===== config.mk =====
export PLATFORM = ihp-sg13g2
export DESIGN_NAME = branch_pred_table_flat
export DESIGN_NICKNAME = d
export VERILOG_FILES = /design/src/rtl/branch_pred_table_pkg.sv /design/src/rtl/branch_pred_table_if.sv /design/src/rtl/branch_pred_table_sat_cnt2.sv /design/src/rtl/branch_pred_table.sv /design/src/flat_wrapper.sv
export SDC_FILE = /design/constraint.sdc
export NUM_CORES = 1
export LEC_CHECK = 0
export ABC_AREA = 1
export BUFFER_PORTS_ARGS = -buffer_cell sg13g2_buf_4
export CAP_MARGIN = 20
export CORE_AREA = 18 18 468 471
export DETAILED_ROUTE_END_ITERATION = 10
export DIE_AREA = 0 0 486 489
export PLACE_DENSITY = 0.67
export SKIP_LAST_GASP = 1
export SYNTH_ARGS = -nofsm -noshare
export SYNTH_HDL_FRONTEND = slang
export SYNTH_HIERARCHICAL = 1
export SYNTH_SLANG_ARGS = --single-unit

===== constraint.sdc =====
create_clock -name clk -period 2.4 [get_ports clk]
set_input_delay 0.36 -clock clk [delete_from_list [all_inputs] [get_ports clk]]
set_output_delay 0.36 -clock clk [all_outputs]
set_load 0.02 [all_outputs]

===== src/rtl/branch_pred_table_pkg.sv =====
// Shared definitions for the branch predictor table: counter encodings,
// the reset/allocation counter values and the entry record.
package bp_pkg;

  localparam logic [1:0] CNT_SNT = 2'b00;
  localparam logic [1:0] CNT_WNT = 2'b01;
  localparam logic [1:0] CNT_WT  = 2'b10;
  localparam logic [1:0] CNT_ST  = 2'b11;
  localparam logic [1:0] CNT_RST = CNT_WNT;

  localparam int BPT_ENTRIES = 16;
  localparam int BPT_PC_W    = 32;
  localparam int BPT_IDX_W   = $clog2(BPT_ENTRIES);
  localparam int BPT_TAG_W   = BPT_PC_W - BPT_IDX_W - 2;

  typedef struct packed {
    logic                 valid;
    logic [BPT_TAG_W-1:0] tag;
    logic [BPT_PC_W-1:0]  target;
    logic [1:0]           cnt;
  } bpt_entry_t;

  // A freshly allocated entry starts in the weak state of its first outcome.
  function automatic logic [1:0] cnt_alloc(input logic taken);
    return taken ? CNT_WT : CNT_WNT;
  endfunction

endpackage


===== src/rtl/branch_pred_table_if.sv =====
// Bundle between fetch/decode/branch unit and the predictor table.
interface branch_pred_table_if #(
  parameter int PC_W = 32
);

  // No valid/ready handshake: the fetch read is purely combinational, the
  // decode copy advances every cycle unless stall/flush, and wrt/wrp are
  // single-cycle strobes that always commit (wrp only on a tag match).
  logic [PC_W-1:0] pc_f;
  logic            hit_f;
  logic [1:0]      cnt_f;
  logic [PC_W-1:0] target_f;
  logic            stall;
  logic            flush;
  logic            hit_d;
  logic [1:0]      cnt_d;
  logic [PC_W-1:0] pc_d;
  logic            wrt;
  logic            wrp;
  logic            taken;
  logic [PC_W-1:0] target_in;

  modport master (
    output pc_f, stall, flush, wrt, wrp, taken, target_in,
    input  hit_f, cnt_f, target_f, hit_d, cnt_d, pc_d
  );

  modport slave (
    input  pc_f, stall, flush, wrt, wrp, taken, target_in,
    output hit_f, cnt_f, target_f, hit_d, cnt_d, pc_d
  );

endinterface


===== src/rtl/branch_pred_table_sat_cnt2.sv =====
// 2-bit saturating counter next-state, also used by the branch unit's
// decode-side counter logic.
module bp_sat_cnt2
  import bp_pkg::*;
(
    input  logic [1:0] cnt,
    input  logic       taken,
    output logic [1:0] cnt_next
);

    always_comb begin
        cnt_next = cnt;
        if (taken) begin
            if (cnt != CNT_ST) cnt_next = cnt + 2'd1;
        end else begin
            if (cnt != CNT_SNT) cnt_next = cnt - 2'd1;
        end
    end

endmodule


===== src/rtl/branch_pred_table.sv =====
// Direct-mapped branch predictor table with a combinational fetch read and a
// registered fetch-to-decode copy. Define BPT_BYPASS_EN to forward same-cycle writes to the fetch read.
module branch_pred_table
  import bp_pkg::*;
#(
    parameter int ENTRIES = 16,
    parameter int IDX_W   = $clog2(ENTRIES),
    parameter int PC_W    = 32,
    parameter int TAG_W   = PC_W - IDX_W - 2
) (
    input  logic               clk,
    input  logic               rst_n,
    branch_pred_table_if.slave bus
);

    logic [ENTRIES-1:0] valid_q;
    logic [1:0]         cnt_q    [ENTRIES];
    logic [TAG_W-1:0]   tag_q    [ENTRIES];
    logic [PC_W-1:0]    target_q [ENTRIES];

    logic               hit_d_q;
    logic [1:0]         cnt_d_q;
    logic [PC_W-1:0]    pc_d_q;

    logic [IDX_W-1:0]   idx_f;
    logic [IDX_W-1:0]   idx_d;
    logic [TAG_W-1:0]   tag_f;
    logic [TAG_W-1:0]   tag_d;

    assign idx_f = bus.pc_f[IDX_W+1:2];
    assign tag_f = bus.pc_f[PC_W-1:IDX_W+2];
    assign idx_d = pc_d_q[IDX_W+1:2];
    assign tag_d = pc_d_q[PC_W-1:IDX_W+2];

    logic unused_pc_lsb;
    assign unused_pc_lsb = ^{bus.pc_f[1:0], pc_d_q[1:0]};

    // Writes are addressed by the instruction sitting in decode.
    logic       wr_match;
    logic       wr_commit;
    logic [1:0] cnt_upd;
    logic [1:0] cnt_new;

    assign wr_match  = valid_q[idx_d] && (tag_q[idx_d] == tag_d);
    assign wr_commit = bus.wrt || (bus.wrp && wr_match);

    bp_sat_cnt2 u_sat_cnt2 (
        .cnt      (cnt_q[idx_d]),
        .taken    (bus.taken),
        .cnt_next (cnt_upd)
    );

    assign cnt_new = bus.wrt ? cnt_alloc(bus.taken) : cnt_upd;

    always_ff @(posedge clk or negedge rst_n) begin
        if (!rst_n) begin
            valid_q <= '0;
            for (int i = 0; i < ENTRIES; i++) cnt_q[i] <= CNT_RST;
        end else if (wr_commit) begin
            valid_q[idx_d] <= 1'b1;
            cnt_q[idx_d]   <= cnt_new;
        end
    end

    // Tag and target stay unreset; the valid bit gates them.
    always_ff @(posedge clk) begin
        if (bus.wrt) begin
            tag_q[idx_d]    <= tag_d;
            target_q[idx_d] <= bus.target_in;
        end
    end

    logic             rd_valid;
    logic [TAG_W-1:0] rd_tag;
    logic [PC_W-1:0]  rd_target;
    logic [1:0]       rd_cnt;
    logic             rd_hit;

    always_comb begin
        rd_valid  = valid_q[idx_f];
        rd_tag    = tag_q[idx_f];
        rd_target = target_q[idx_f];
        rd_cnt    = cnt_q[idx_f];
`ifdef BPT_BYPASS_EN
        // Present the post-write entry when this cycle's write lands on our index.
        if (wr_commit && (idx_d == idx_f)) begin
            rd_valid = 1'b1;
            rd_cnt   = cnt_new;
            if (bus.wrt) begin
                rd_tag    = tag_d;
                rd_target = bus.target_in;
            end
        end
`endif
        rd_hit = rd_valid && (rd_tag == tag_f);
    end

    assign bus.hit_f    = rd_hit;
    assign bus.cnt_f    = rd_hit ? rd_cnt : 2'b00;
    assign bus.target_f = rd_hit ? rd_target : '0;

    always_ff @(posedge clk or negedge rst_n) begin
        if (!rst_n) begin
            hit_d_q <= 1'b0;
            cnt_d_q <= 2'b00;
            pc_d_q  <= '0;
        end else if (bus.flush) begin
            hit_d_q <= 1'b0;
            cnt_d_q <= 2'b00;
            pc_d_q  <= '0;
        end else if (!bus.stall) begin
            hit_d_q <= bus.hit_f;
            cnt_d_q <= bus.cnt_f;
            pc_d_q  <= bus.pc_f;
        end
    end

    assign bus.hit_d = hit_d_q;
    assign bus.cnt_d = cnt_d_q;
    assign bus.pc_d  = pc_d_q;

endmodule


===== src/flat_wrapper.sv =====
// flat-port wrapper written by rule: the top's interface ports become plain ports
module branch_pred_table_flat import bp_pkg::*;
#(
    parameter int ENTRIES = 16,
    parameter int IDX_W   = $clog2(ENTRIES),
    parameter int PC_W    = 32,
    parameter int TAG_W   = PC_W - IDX_W - 2
)
  (clk, rst_n, bus_pc_f, bus_stall, bus_flush, bus_wrt, bus_wrp, bus_taken, bus_target_in, bus_hit_f, bus_cnt_f, bus_target_f, bus_hit_d, bus_cnt_d, bus_pc_d);
  branch_pred_table_if #(.PC_W(PC_W)) bus_i ();
  input  logic clk;
  input  logic rst_n;
  input wire logic [$bits(bus_i.pc_f)-1:0] bus_pc_f;
  input wire logic [$bits(bus_i.stall)-1:0] bus_stall;
  input wire logic [$bits(bus_i.flush)-1:0] bus_flush;
  input wire logic [$bits(bus_i.wrt)-1:0] bus_wrt;
  input wire logic [$bits(bus_i.wrp)-1:0] bus_wrp;
  input wire logic [$bits(bus_i.taken)-1:0] bus_taken;
  input wire logic [$bits(bus_i.target_in)-1:0] bus_target_in;
  output wire logic [$bits(bus_i.hit_f)-1:0] bus_hit_f;
  output wire logic [$bits(bus_i.cnt_f)-1:0] bus_cnt_f;
  output wire logic [$bits(bus_i.target_f)-1:0] bus_target_f;
  output wire logic [$bits(bus_i.hit_d)-1:0] bus_hit_d;
  output wire logic [$bits(bus_i.cnt_d)-1:0] bus_cnt_d;
  output wire logic [$bits(bus_i.pc_d)-1:0] bus_pc_d;
  assign bus_i.pc_f = bus_pc_f;
  assign bus_i.stall = bus_stall;
  assign bus_i.flush = bus_flush;
  assign bus_i.wrt = bus_wrt;
  assign bus_i.wrp = bus_wrp;
  assign bus_i.taken = bus_taken;
  assign bus_i.target_in = bus_target_in;
  assign bus_hit_f = bus_i.hit_f;
  assign bus_cnt_f = bus_i.cnt_f;
  assign bus_target_f = bus_i.target_f;
  assign bus_hit_d = bus_i.hit_d;
  assign bus_cnt_d = bus_i.cnt_d;
  assign bus_pc_d = bus_i.pc_d;
  branch_pred_table #(.ENTRIES(ENTRIES), .IDX_W(IDX_W), .PC_W(PC_W), .TAG_W(TAG_W)) u_core (.clk(clk), .rst_n(rst_n), .bus(bus_i));
endmodule

==> results by group, run 1 <==
Critical path
  • CP peak stage delay: 110 ps
  • CP max stage cell: nand3_1
  • Crit-path cells: buf_16 -> buf_16 -> buf_16 -> buf_16 -> buf_1 -> buf_1 -> a21oi_1 -> o21ai_1 -> nand3_1 -> nand3_1 -> nand2_1 -> nand2b_1 -> nand2_1 -> nor2_2 -> nand2_2 -> nor2_2 -> nand2_2 -> nor2_2 -> buf_8 -> inv_16 -> buf_16 -> buf_16 -> a21oi_2 -> buf_8
  • Critical path class: in -> out
  • Worst Path Max Fanout: 8
  • R2R setup slack: 30 ps
  • Crit path buf inv count: 11
  • CP delay by family, top: buffers and inverters
  • Crit path top cell by count: buf_16
  • CP Launch Type: input pin
  • Worst path depth: 24
  • Worst Path Required: 2040 ps
  • Origin of the critical flop-to-flop path: u_core/bus.pc_d[2]
  • Reg2Reg Capture Point: u_core/cnt_q[19]
  • Reg2reg path depth: 24
  • Critical Path End: bus_target_f[12]
  • Worst setup startpoint: bus_pc_f[4]
  • CP Data Arrival Time: 2250 ps
  • Worst setup EP type: output port

Drt
  • Routed length per instance: 29.8 um
  • DR DRC count: 0
  • Final antenna-violating net count: 0
  • Via-to-Cell Ratio: 6.02
  • DR vias: 52000
  • Initial DRC Count: 3635
  • DR pass1 iterations: 6
  • Post-Route WL: 258000 um

Global route
  • Gr usage total: 0.136
  • First-pass GRT wire length: 377000 um
  • Pin count of the biggest net entering global routing: 17
  • Vias in the first global route: 49700
  • Initial antenna violation count: 3
  • Total gr overflow: 0

Power and ir drop
  • Maximum VDD drop: 28.2 mV
  • Part of the power in combinational logic: 0.100
  • PD cells: 389 nW/um^2
  • Switching pwr: 9.23 mW
  • LEAKAGE: 5760 nW
  • Internal power: 38.4 mW
  • Sequential share of power: 0.560
  • Clock power frac: 0.340
  • Tot Pwr: 47.7 mW
  • Sw Share: 0.194

Finish
  • Layout area overhead: 21.7%
  • Share of cells above drive strength 1: 0.137
  • Core Util, Final: 0.606
  • Post-route insts no fill: 8638
  • Fin area: 123000 um^2
  • Final net count: 8708

Die
  • IO Pins: 141
  • Well-Tap Cells: 0
  • Die Width: 486 um
  • Die ar.: 238000 um^2
  • Core ar.: 202000 um^2
  • Die height: 489 um
  • Initial Utilization: 0.498
  • Rows: 119

CTS
  • Maximum buffer depth of the clock tree: 4
  • CTS Buf Count: 176
  • H-tree depth: 5
  • Root Buffer: buf_16
  • Insertion delay to the later sink of the worst-skew pair: 420 ps
  • Hold buffers post-CTS: 0
  • Worst-path clk slew: 20 ps
  • Sinks on Clock Net: 1011
  • CTS tree: done

STA
  • Final Max Slew Viols: 0
  • Fin. Hold Viols: 0
  • Final setup fails: 35
  • Worst Skew: 12.9 ps
  • Slew headroom: 0.793
  • Crit share post-route: 1.09
  • F_max: 383 MHz
  • Worst slew pin tran: 520 ps
  • Min cycle time layout: 2610 ps
  • Pins over their fanout limit: 1
  • Post-route worst setup slack: -212 ps
  • RSZ-0062 raised after global routing: true

Synth
  • Sequential share of the synthesized area: 0.492
  • Mapped cell area: 101000 um^2
  • Top cells by area, synth: dfrbpq_1 49%, nand2_1 13%, o21ai_1 12%, nand3_1 5.8%, a21oi_1 3.0%
  • Dominant synthesized flop cell: dfrbpq_1
  • Yosys top cell by area: dfrbpq_1
  • Cells after Synth: 6846
  • Synth top area share: 0.492
  • #FFs+latches synth: 1011
  • Commonest cells in the netlist: 1805 x nand2_1, 1293 x o21ai_1, 1011 x dfrbpq_1
  • Cell variety after synth: 33
  • Synthesized area per cell: 14.7 um^2
  • Most common cell in the netlist: nand2_1
  • Yosys warning count: 5

Placement
  • DP HPWL: 199000 um
  • Placed cell area: 113000 um^2
  • Routability cong.: 0.556
  • Buffers on Ports: 140
  • DP Cell Count: 8437

Job
  • MaxCap Viol Count: 0

Hold path
  • HP Class: in -> reg
  • Hold depth: 3

Status
  • Status: finished, violations left
  • Violated checks: max-fanout violations, negative setup slack
## layout make-up
type | instances | area [um^2]
Fill cell | 10700 | 79800
Sequential cell | 1011 | 49500
Multi-Input combinational cell | 4836 | 41500
Timing Repair Buffer | 1264 | 14300
Clock buffer | 178 | 8070
Tie cell | 928 | 6740
Inverter | 420 | 2410
Antenna cell | 1 | 5.44
## placed cells by master (no fill, tap or decap)
cell type	Yosys	routed
buf_4	40	219
dfrbpq_1	1011	1005
inv_4	1	2
xnor2_1	8	8
nand2b_1	160	160
nor2b_1	10	8
buf_2	99	187
nor2_1	182	170
nor3_2	1	1
buf_1	312	694
nand2_2	147	187
dfrbpq_2	0	6
a21o_1	3	3
buf_8	87	138
inv_1	405	404
and3_2	0	2
nand3_1	639	639
a21oi_2	14	30
nor2_2	175	187
antennanp	0	1
nand2_1	1805	1765
nand3b_1	17	17
nor3_1	11	11
and3_1	9	7
inv_8	3	3
o21ai_1	1293	1293
inv_2	10	9
a22oi_1	20	20
nor2b_2	3	5
xor2_1	4	4
or4_1	2	2
inv_16	1	2
a221oi_1	1	1
a21oi_1	332	316
buf_16	40	204
tiehi	1	928
## power groups by stage
stage          clock network [mW]  registers (mW)  logic [mW]
3_3_place_gp                    0            26.8        4.38
4_1_cts                      16.2            26.7        4.60
6_report                     16.2            26.7        4.75
5_1_grt                      16.9            26.9        5.27
3_5_place_dp                    0            26.9        4.50
2_1_floorplan                   0            26.5        3.28
## layer usage
metal	GRT usage	routed length, um
Metal2	0.331	126000
Metal3	0.217	113000
Metal4	0.00955	18200
Metal5	0	179
## sequential cells by signal (all words and copies together) (netlist names)
signal            count
u_core/target_q     512
u_core/tag_q        416
u_core/bus.pc_d      32
u_core/cnt_q         32
u_core/valid_q       16
u_core/bus.cnt_d      2
u_core/bus.hit_d      1
## tightest hold or removal path, delay by kind of cell
family / cells / cell delay (ps)
buf+inv: 1 / 60
compound gates: 1 / 40
simple gates: 1 / 30
## worst min path at each step
stage | start | end | slack (ps)
4_1_cts | bus_pc_f[20] | u_core/bus.pc_d[20] | 10
3_5_place_dp | u_core/target_q[0][21] | u_core/target_q[0][21] | 280
5_1_grt | bus_pc_f[14] | u_core/bus.pc_d[14] | 8
6_report | bus_pc_f[1] | u_core/bus.pc_d[1] | 110
3_3_place_gp | u_core/target_q[0][31] | u_core/target_q[0][31] | 280
2_1_floorplan | u_core/cnt_q[18] | u_core/cnt_q[18] | 270
## kinds of logic (layout without fill, tap and decap cells)
logic type | count (synthesis) | after routing | share of synthesized area
other cells | 1 | 929 | 0.0000721
simple gates | 3161 | 3161 | 0.256
compound gates | 1663 | 1663 | 0.151
flops | 1011 | 1011 | 0.492
buf+inv | 998 | 1862 | 0.0992
xor+xnor | 12 | 12 | 0.00173
## stage by stage
step	hold WS (ps)	setup TNS (ps)	setup slack [ps]
finish	115	-5750	-212
global route	8.24	-11700	-362
CTS	13.2	-5540	-204
detailed placement	279	-33320	-761
global placement	276	-21380	-619
floorplan	265	0	261
## what timing repair did
action / in CTS / in global routing
resized for setup: 168 / 111
pin swaps: 32 / 34
setup buffers: 7 / 21
setup endpoints to repair: 141 / 170
No activity file was read; power rests on OpenSTA's default activity.
==> run 2: changes to the inputs <==
--- a/config.mk
+++ b/config.mk
@@ -11,9 +11,11 @@
 export CORE_AREA = 18 18 468 471
 export DETAILED_ROUTE_END_ITERATION = 10
 export DIE_AREA = 0 0 486 489
+export HOLD_SLACK_MARGIN = 0.05
 export PLACE_DENSITY = 0.67
 export SKIP_LAST_GASP = 1
 export SYNTH_ARGS = -nofsm -noshare
 export SYNTH_HDL_FRONTEND = slang
 export SYNTH_HIERARCHICAL = 1
 export SYNTH_SLANG_ARGS = --single-unit
+export TNS_END_PERCENT = 20
==> results by group, run 2 (synthesized netlist as in run 1, its figures left out) <==
CTS
  • H-tree depth: 5
  • Sinks on Clock Net: 1011
  • Root Buffer: buf_16
  • CTS Buf Count: 176
  • CTS tree: done
  • Insertion delay to the later sink of the worst-skew pair: 420 ps
  • Maximum buffer depth of the clock tree: 4
  • Worst-path clk slew: 30 ps

Status
  • Status: finished, violations left
  • Violated checks: max-fanout violations, negative setup slack

Power and ir drop
  • PD cells: 388 nW/um^2
  • Maximum VDD drop: 28.1 mV
  • LEAKAGE: 5740 nW
  • Tot Pwr: 47.7 mW

Drt
  • DR vias: 52300
  • Initial DRC Count: 3589
  • Final antenna-violating net count: 0
  • DR WL Metal4: 18100 um
  • Metal3 Wirelength: 113000 um
  • Routed length per instance: 29.8 um
  • Via-to-Cell Ratio: 6.04
  • Metal2 wire length: 127000 um
  • DR DRC count: 0
  • DR pass1 iterations: 5
  • DR top layer: Metal5
  • Post-Route WL: 258000 um

Global route
  • Gr usage total: 0.137
  • First-pass GRT wire length: 377000 um
  • Total gr overflow: 0
  • Pin count of the biggest net entering global routing: 17
  • Initial antenna violation count: 2
  • Vias in the first global route: 49900

Finish
  • Share of cells above drive strength 1: 0.136
  • Most frequent cells in the layout: 1776 x nand2_1, 1293 x o21ai_1, 1002 x dfrbpq_1
  • Final net count: 8729
  • Most flop-heavy register: u_core/target_q
  • Layout area overhead: 22.1%
  • Commonest non-fill, non-tap cell in the layout: nand2_1
  • Top Registers: u_core/target_q x512, u_core/tag_q x416
  • Ant diodes: 0
  • Max FFs per register: 512

Die
  • Die height: 489 um
  • Die ar.: 238000 um^2
  • Die Width: 486 um
  • IO Pins: 141
  • Initial Utilization: 0.498
  • Well-Tap Cells: 0
  • Core ar.: 202000 um^2
  • Rows: 119

Critical path
  • Worst Path Required: 2040 ps
  • CP Data Arrival Time: 2260 ps
  • Origin of the critical flop-to-flop path: u_core/bus.pc_d[2]
  • CP Launch Type: input pin
  • Critical path class: in -> out
  • Worst setup EP type: output port
  • Worst Path Max Fanout: 8
  • Worst setup startpoint: bus_pc_f[2]

STA
  • Pins over their fanout limit: 1
  • Post-route worst setup slack: -216 ps
  • Worst slew pin tran: 656 ps
  • Worst Skew: 12.6 ps
  • Final setup fails: 35
  • Fin. Hold Viols: 0
  • RSZ-0062 raised after global routing: true
  • Final Max Slew Viols: 0
  • F_max: 382 MHz
  • Crit share post-route: 1.09
  • Min cycle time layout: 2620 ps
  • Slew headroom: 0.738
  • Setup TNS Final: -5820 ps

Job
  • MaxCap Viol Count: 0

Hold path
  • HP Class: in -> reg
  • Hold path start: bus_pc_f[19]

Placement
  • Buffers on Ports: 140
  • Routability cong.: 0.556
  • DP HPWL: 199000 um
[run 2: cell types whose count changed in the layout (fill, tap and decap cells not counted), sizes merged]
cell         before   now
antennanp         1     0
buf            1442  1438
dlygate4sd3       0    25
[run 2: critical path, stage by stage]
cell and delay (ps):
buf_4 110, buf_16 100, buf_8 80, buf_4 100, buf_8 80, nand2_1 50
o21ai_1 40, a21oi_1 80, nand2_1 40, nand3_1 90, nand2_2 70, buf_1 80
nor2_1 30, nor2_1 70, nand2_1 80, nor2_2 60, nand3_1 120, nor2_2 100
buf_8 110, inv_16 40, buf_1 80, a21oi_2 100, buf_8 110, buf_8 70
[run 2: metrics by stage]
step | std cells | setup slack, ps | util | area [um^2] | hold WS [ps]
after floorplan | 7773 | 261 | - | 107000 | 265
after global placement | 8430 | -619 | 0.556 | 113000 | 276
after detailed placement | 8437 | -761 | 0.557 | 113000 | 279
after CTS | 8641 | -204 | 0.602 | 122000 | 50.7
after global routing | 8658 | -352 | 0.608 | 123000 | 53.5
final | 8658 | -216 | 0.608 | 123000 | 134
[run 2: power by group]
group          total, mW  internal (mW)  switching, mW
Clock               16.2           10.8           5.41
Combinational       4.77           1.90           2.87
Sequential          26.7           25.8          0.947
Total               47.7           38.5           9.23
[run 2: path summary, 6_finish.rpt]
| kind | endpoint | depth (start not counted) | slack (ps) |
|---|---|---|---|
| worst max-delay path | bus_target_f[0] | 24 | -220 |
| worst min-delay path | u_core/bus.pc_d[19] | 3 | 130 |
| worst max register to register | u_core/cnt_q[21] | 23 | 30 |
| worst min register to register | u_core/target_q[0][21] | 2 | 280 |
| max in group asynchronous | u_core/bus.pc_d[11] | 4 | 1500 |
| min in group asynchronous | u_core/cnt_q[10] | 2 | 370 |
[run 2: repair_timing]
action,4_1_cts,5_1_grt
setup buffers,5,19
resized for setup,148,137
endpoints found under the setup margin,141,273
hold buffers,24,1
hold endpoints to repair,24,1
pin swaps,30,47
[run 2: metal layers]
layer | vias up | global-route usage
Metal3 | 2204 | 0.217
Metal1 | 25900 | -
Metal2 | 24200 | 0.331
Metal4 | 35 | 0.00979
Metal5 | - | 0
[run 2: final cells by class]
class,count,area (um^2)
fillers,10700,79400
flip-flops and latches,1011,49500
multi-input cells,4836,41400
repair buffers,1285,14700
clock buffers,178,8070
tie cells,928,6740
inverters,420,2410
==> run 3: changes to the inputs <==
--- a/config.mk
+++ b/config.mk
@@ -8,12 +8,13 @@
 export ABC_AREA = 1
 export BUFFER_PORTS_ARGS = -buffer_cell sg13g2_buf_4
 export CAP_MARGIN = 20
-export CORE_AREA = 18 18 468 471
+export CORE_AREA = 18 18 538 411
 export DETAILED_ROUTE_END_ITERATION = 10
-export DIE_AREA = 0 0 486 489
+export DIE_AREA = 0 0 556 429
 export HOLD_SLACK_MARGIN = 0.05
 export PLACE_DENSITY = 0.67
 export SKIP_LAST_GASP = 1
+export SLEW_MARGIN = 40
 export SYNTH_ARGS = -nofsm -noshare
 export SYNTH_HDL_FRONTEND = slang
 export SYNTH_HIERARCHICAL = 1
==> results by group, run 3 (synthesized netlist as in run 1, its figures left out) <==
Drt
  • Via-to-Cell Ratio: 5.95
  • Post-Route WL: 262000 um
  • DR DRC count: 0
  • Final antenna-violating net count: 0
  • Routed length per instance: 30.3 um
  • DR vias: 51500
  • DR pass1 iterations: 5
  • Initial DRC Count: 3470

Global route
  • Total gr overflow: 0
  • Pin count of the biggest net entering global routing: 17
  • Initial antenna violation count: 2
  • Gr usage total: 0.137
  • Vias in the first global route: 50500
  • First-pass GRT wire length: 381000 um

STA
  • Post-route worst setup slack: -329 ps
  • Crit share post-route: 1.14
  • Final Max Slew Viols: 0
  • F_max: 366 MHz
  • Min Hold Slack: 152 ps
  • RSZ-0062 raised after global routing: true
  • Setup TNS Final: -9930 ps
  • Fin. Hold Viols: 0
  • Min cycle time layout: 2730 ps
  • Final setup fails: 43
  • Worst Skew: 12.1 ps
  • Slew headroom: 0.805
  • Worst slew pin tran: 488 ps
  • Pins over their fanout limit: 1

Placement
  • DP Cell Count: 8451
  • Placed cell area: 113000 um^2
  • DP HPWL: 202000 um
  • Buffers on Ports: 140
  • DP Worst Slack: -586 ps
  • Routability cong.: 0.516

Finish
  • Commonest non-fill, non-tap cell in the layout: nand2_1
  • Layout area overhead: 21.0%
  • Most flop-heavy register: u_core/target_q
  • Ant diodes: 0
  • Post-route insts no fill: 8662
  • Core Util, Final: 0.602
  • Fin area: 122000 um^2
  • Final net count: 8733
  • Share of cells above drive strength 1: 0.127
  • Filler cell count: 10800
  • Most frequent cells in the layout: 1782 x nand2_1, 1293 x o21ai_1, 987 x dfrbpq_1
  • Max FFs per register: 512
  • Top Registers: u_core/target_q x512, u_core/tag_q x416

Die
  • Core ar.: 202000 um^2
  • Rows: 103
  • Well-Tap Cells: 0
  • IO Pins: 141
  • Die Width: 556 um
  • Initial Utilization: 0.498
  • Die height: 429 um
  • Die ar.: 239000 um^2

Power and ir drop
  • Tot Pwr: 47.8 mW
  • Maximum VDD drop: 15.0 mV
  • LEAKAGE: 5750 nW
  • PD cells: 392 nW/um^2

Job
  • MaxCap Viol Count: 0

Critical path
  • Critical path class: in -> out
  • Worst Path Required: 2040 ps
  • Worst setup EP type: output port
  • CP Data Arrival Time: 2370 ps
  • CP Launch Type: input pin
  • Worst Path Max Fanout: 8

CTS
  • Insertion delay to the later sink of the worst-skew pair: 420 ps
  • Sinks on Clock Net: 1011
  • Maximum buffer depth of the clock tree: 4
  • H-tree depth: 5
  • Worst-path clk slew: 20 ps
  • CTS tree: done
  • CTS Buf Count: 176
  • Root Buffer: buf_16

Status
  • Violated checks: max-fanout violations, negative setup slack
  • Status: finished, violations left

Hold path
  • HP Class: in -> reg
-- run 3: cell count changes in the layout (fill, tap and decap cells not counted), sizes merged --
cell,delta
buf,+1
dlygate4sd3,+3
-- run 3: worst paths after layout --
check	from	to	slack, ps	cells after the start
max	bus_pc_f[2]	bus_target_f[26]	-330	18
min	bus_pc_f[15]	u_core/bus.pc_d[15]	150	3
max reg2reg	u_core/bus.pc_d[3]	u_core/cnt_q[4]	-30	24
min reg2reg	u_core/target_q[1][13]	u_core/target_q[1][13]	290	2
max in group asynchronous	rst_n	u_core/cnt_q[27]	1440	4
min in group asynchronous	rst_n	u_core/bus.pc_d[4]	230	1
-- run 3: metal layers --
| metal | GRT usage | wire [um] | vias up |
|---|---|---|---|
| Metal1 | - | - | 25800 |
| Metal2 | 0.300 | 120000 | 23900 |
| Metal3 | 0.249 | 130000 | 1747 |
| Metal4 | 0.00426 | 11800 | 38 |
| Metal5 | 0.000772 | 742 | - |
-- run 3: critical path, cell delays in order --
cell and delay, ps:
buf_4 110, buf_4 140, buf_8 100, nand3_1 90, nand3_1 60, nand3_1 160
nand3_1 230, nand2_1 110, nor2_2 70, nand2_2 60, nor2_2 70, nand2_2 90
nor2_2 150, buf_8 120, buf_4 110, buf_8 90, and3_1 130, buf_4 110
-- run 3: what timing repair did --
action                     4_1_cts  5_1_grt
resized for setup               86       62
setup endpoints to repair       35      144
setup buffers                    7        2
hold buffers                    28        0
hold endpoints to repair        28        0
pin swaps                       26       45
-- run 3: power breakdown --
| part | switching, mW | internal, mW |
|---|---|---|
| clock | 5.44 | 10.8 |
| combinational | 2.92 | 1.88 |
| sequential | 0.968 | 25.8 |
| total | 9.33 | 38.4 |
-- run 3: cell type report --
class | instances | area [um^2] | area share
clock buffer | 178 | 8070 | 0.0663
inverter | 420 | 2410 | 0.0198
multi-input combinational | 4836 | 41400 | 0.340
sequential | 1011 | 49600 | 0.407
tie | 928 | 6740 | 0.0553
timing repair buffer | 1289 | 13600 | 0.112
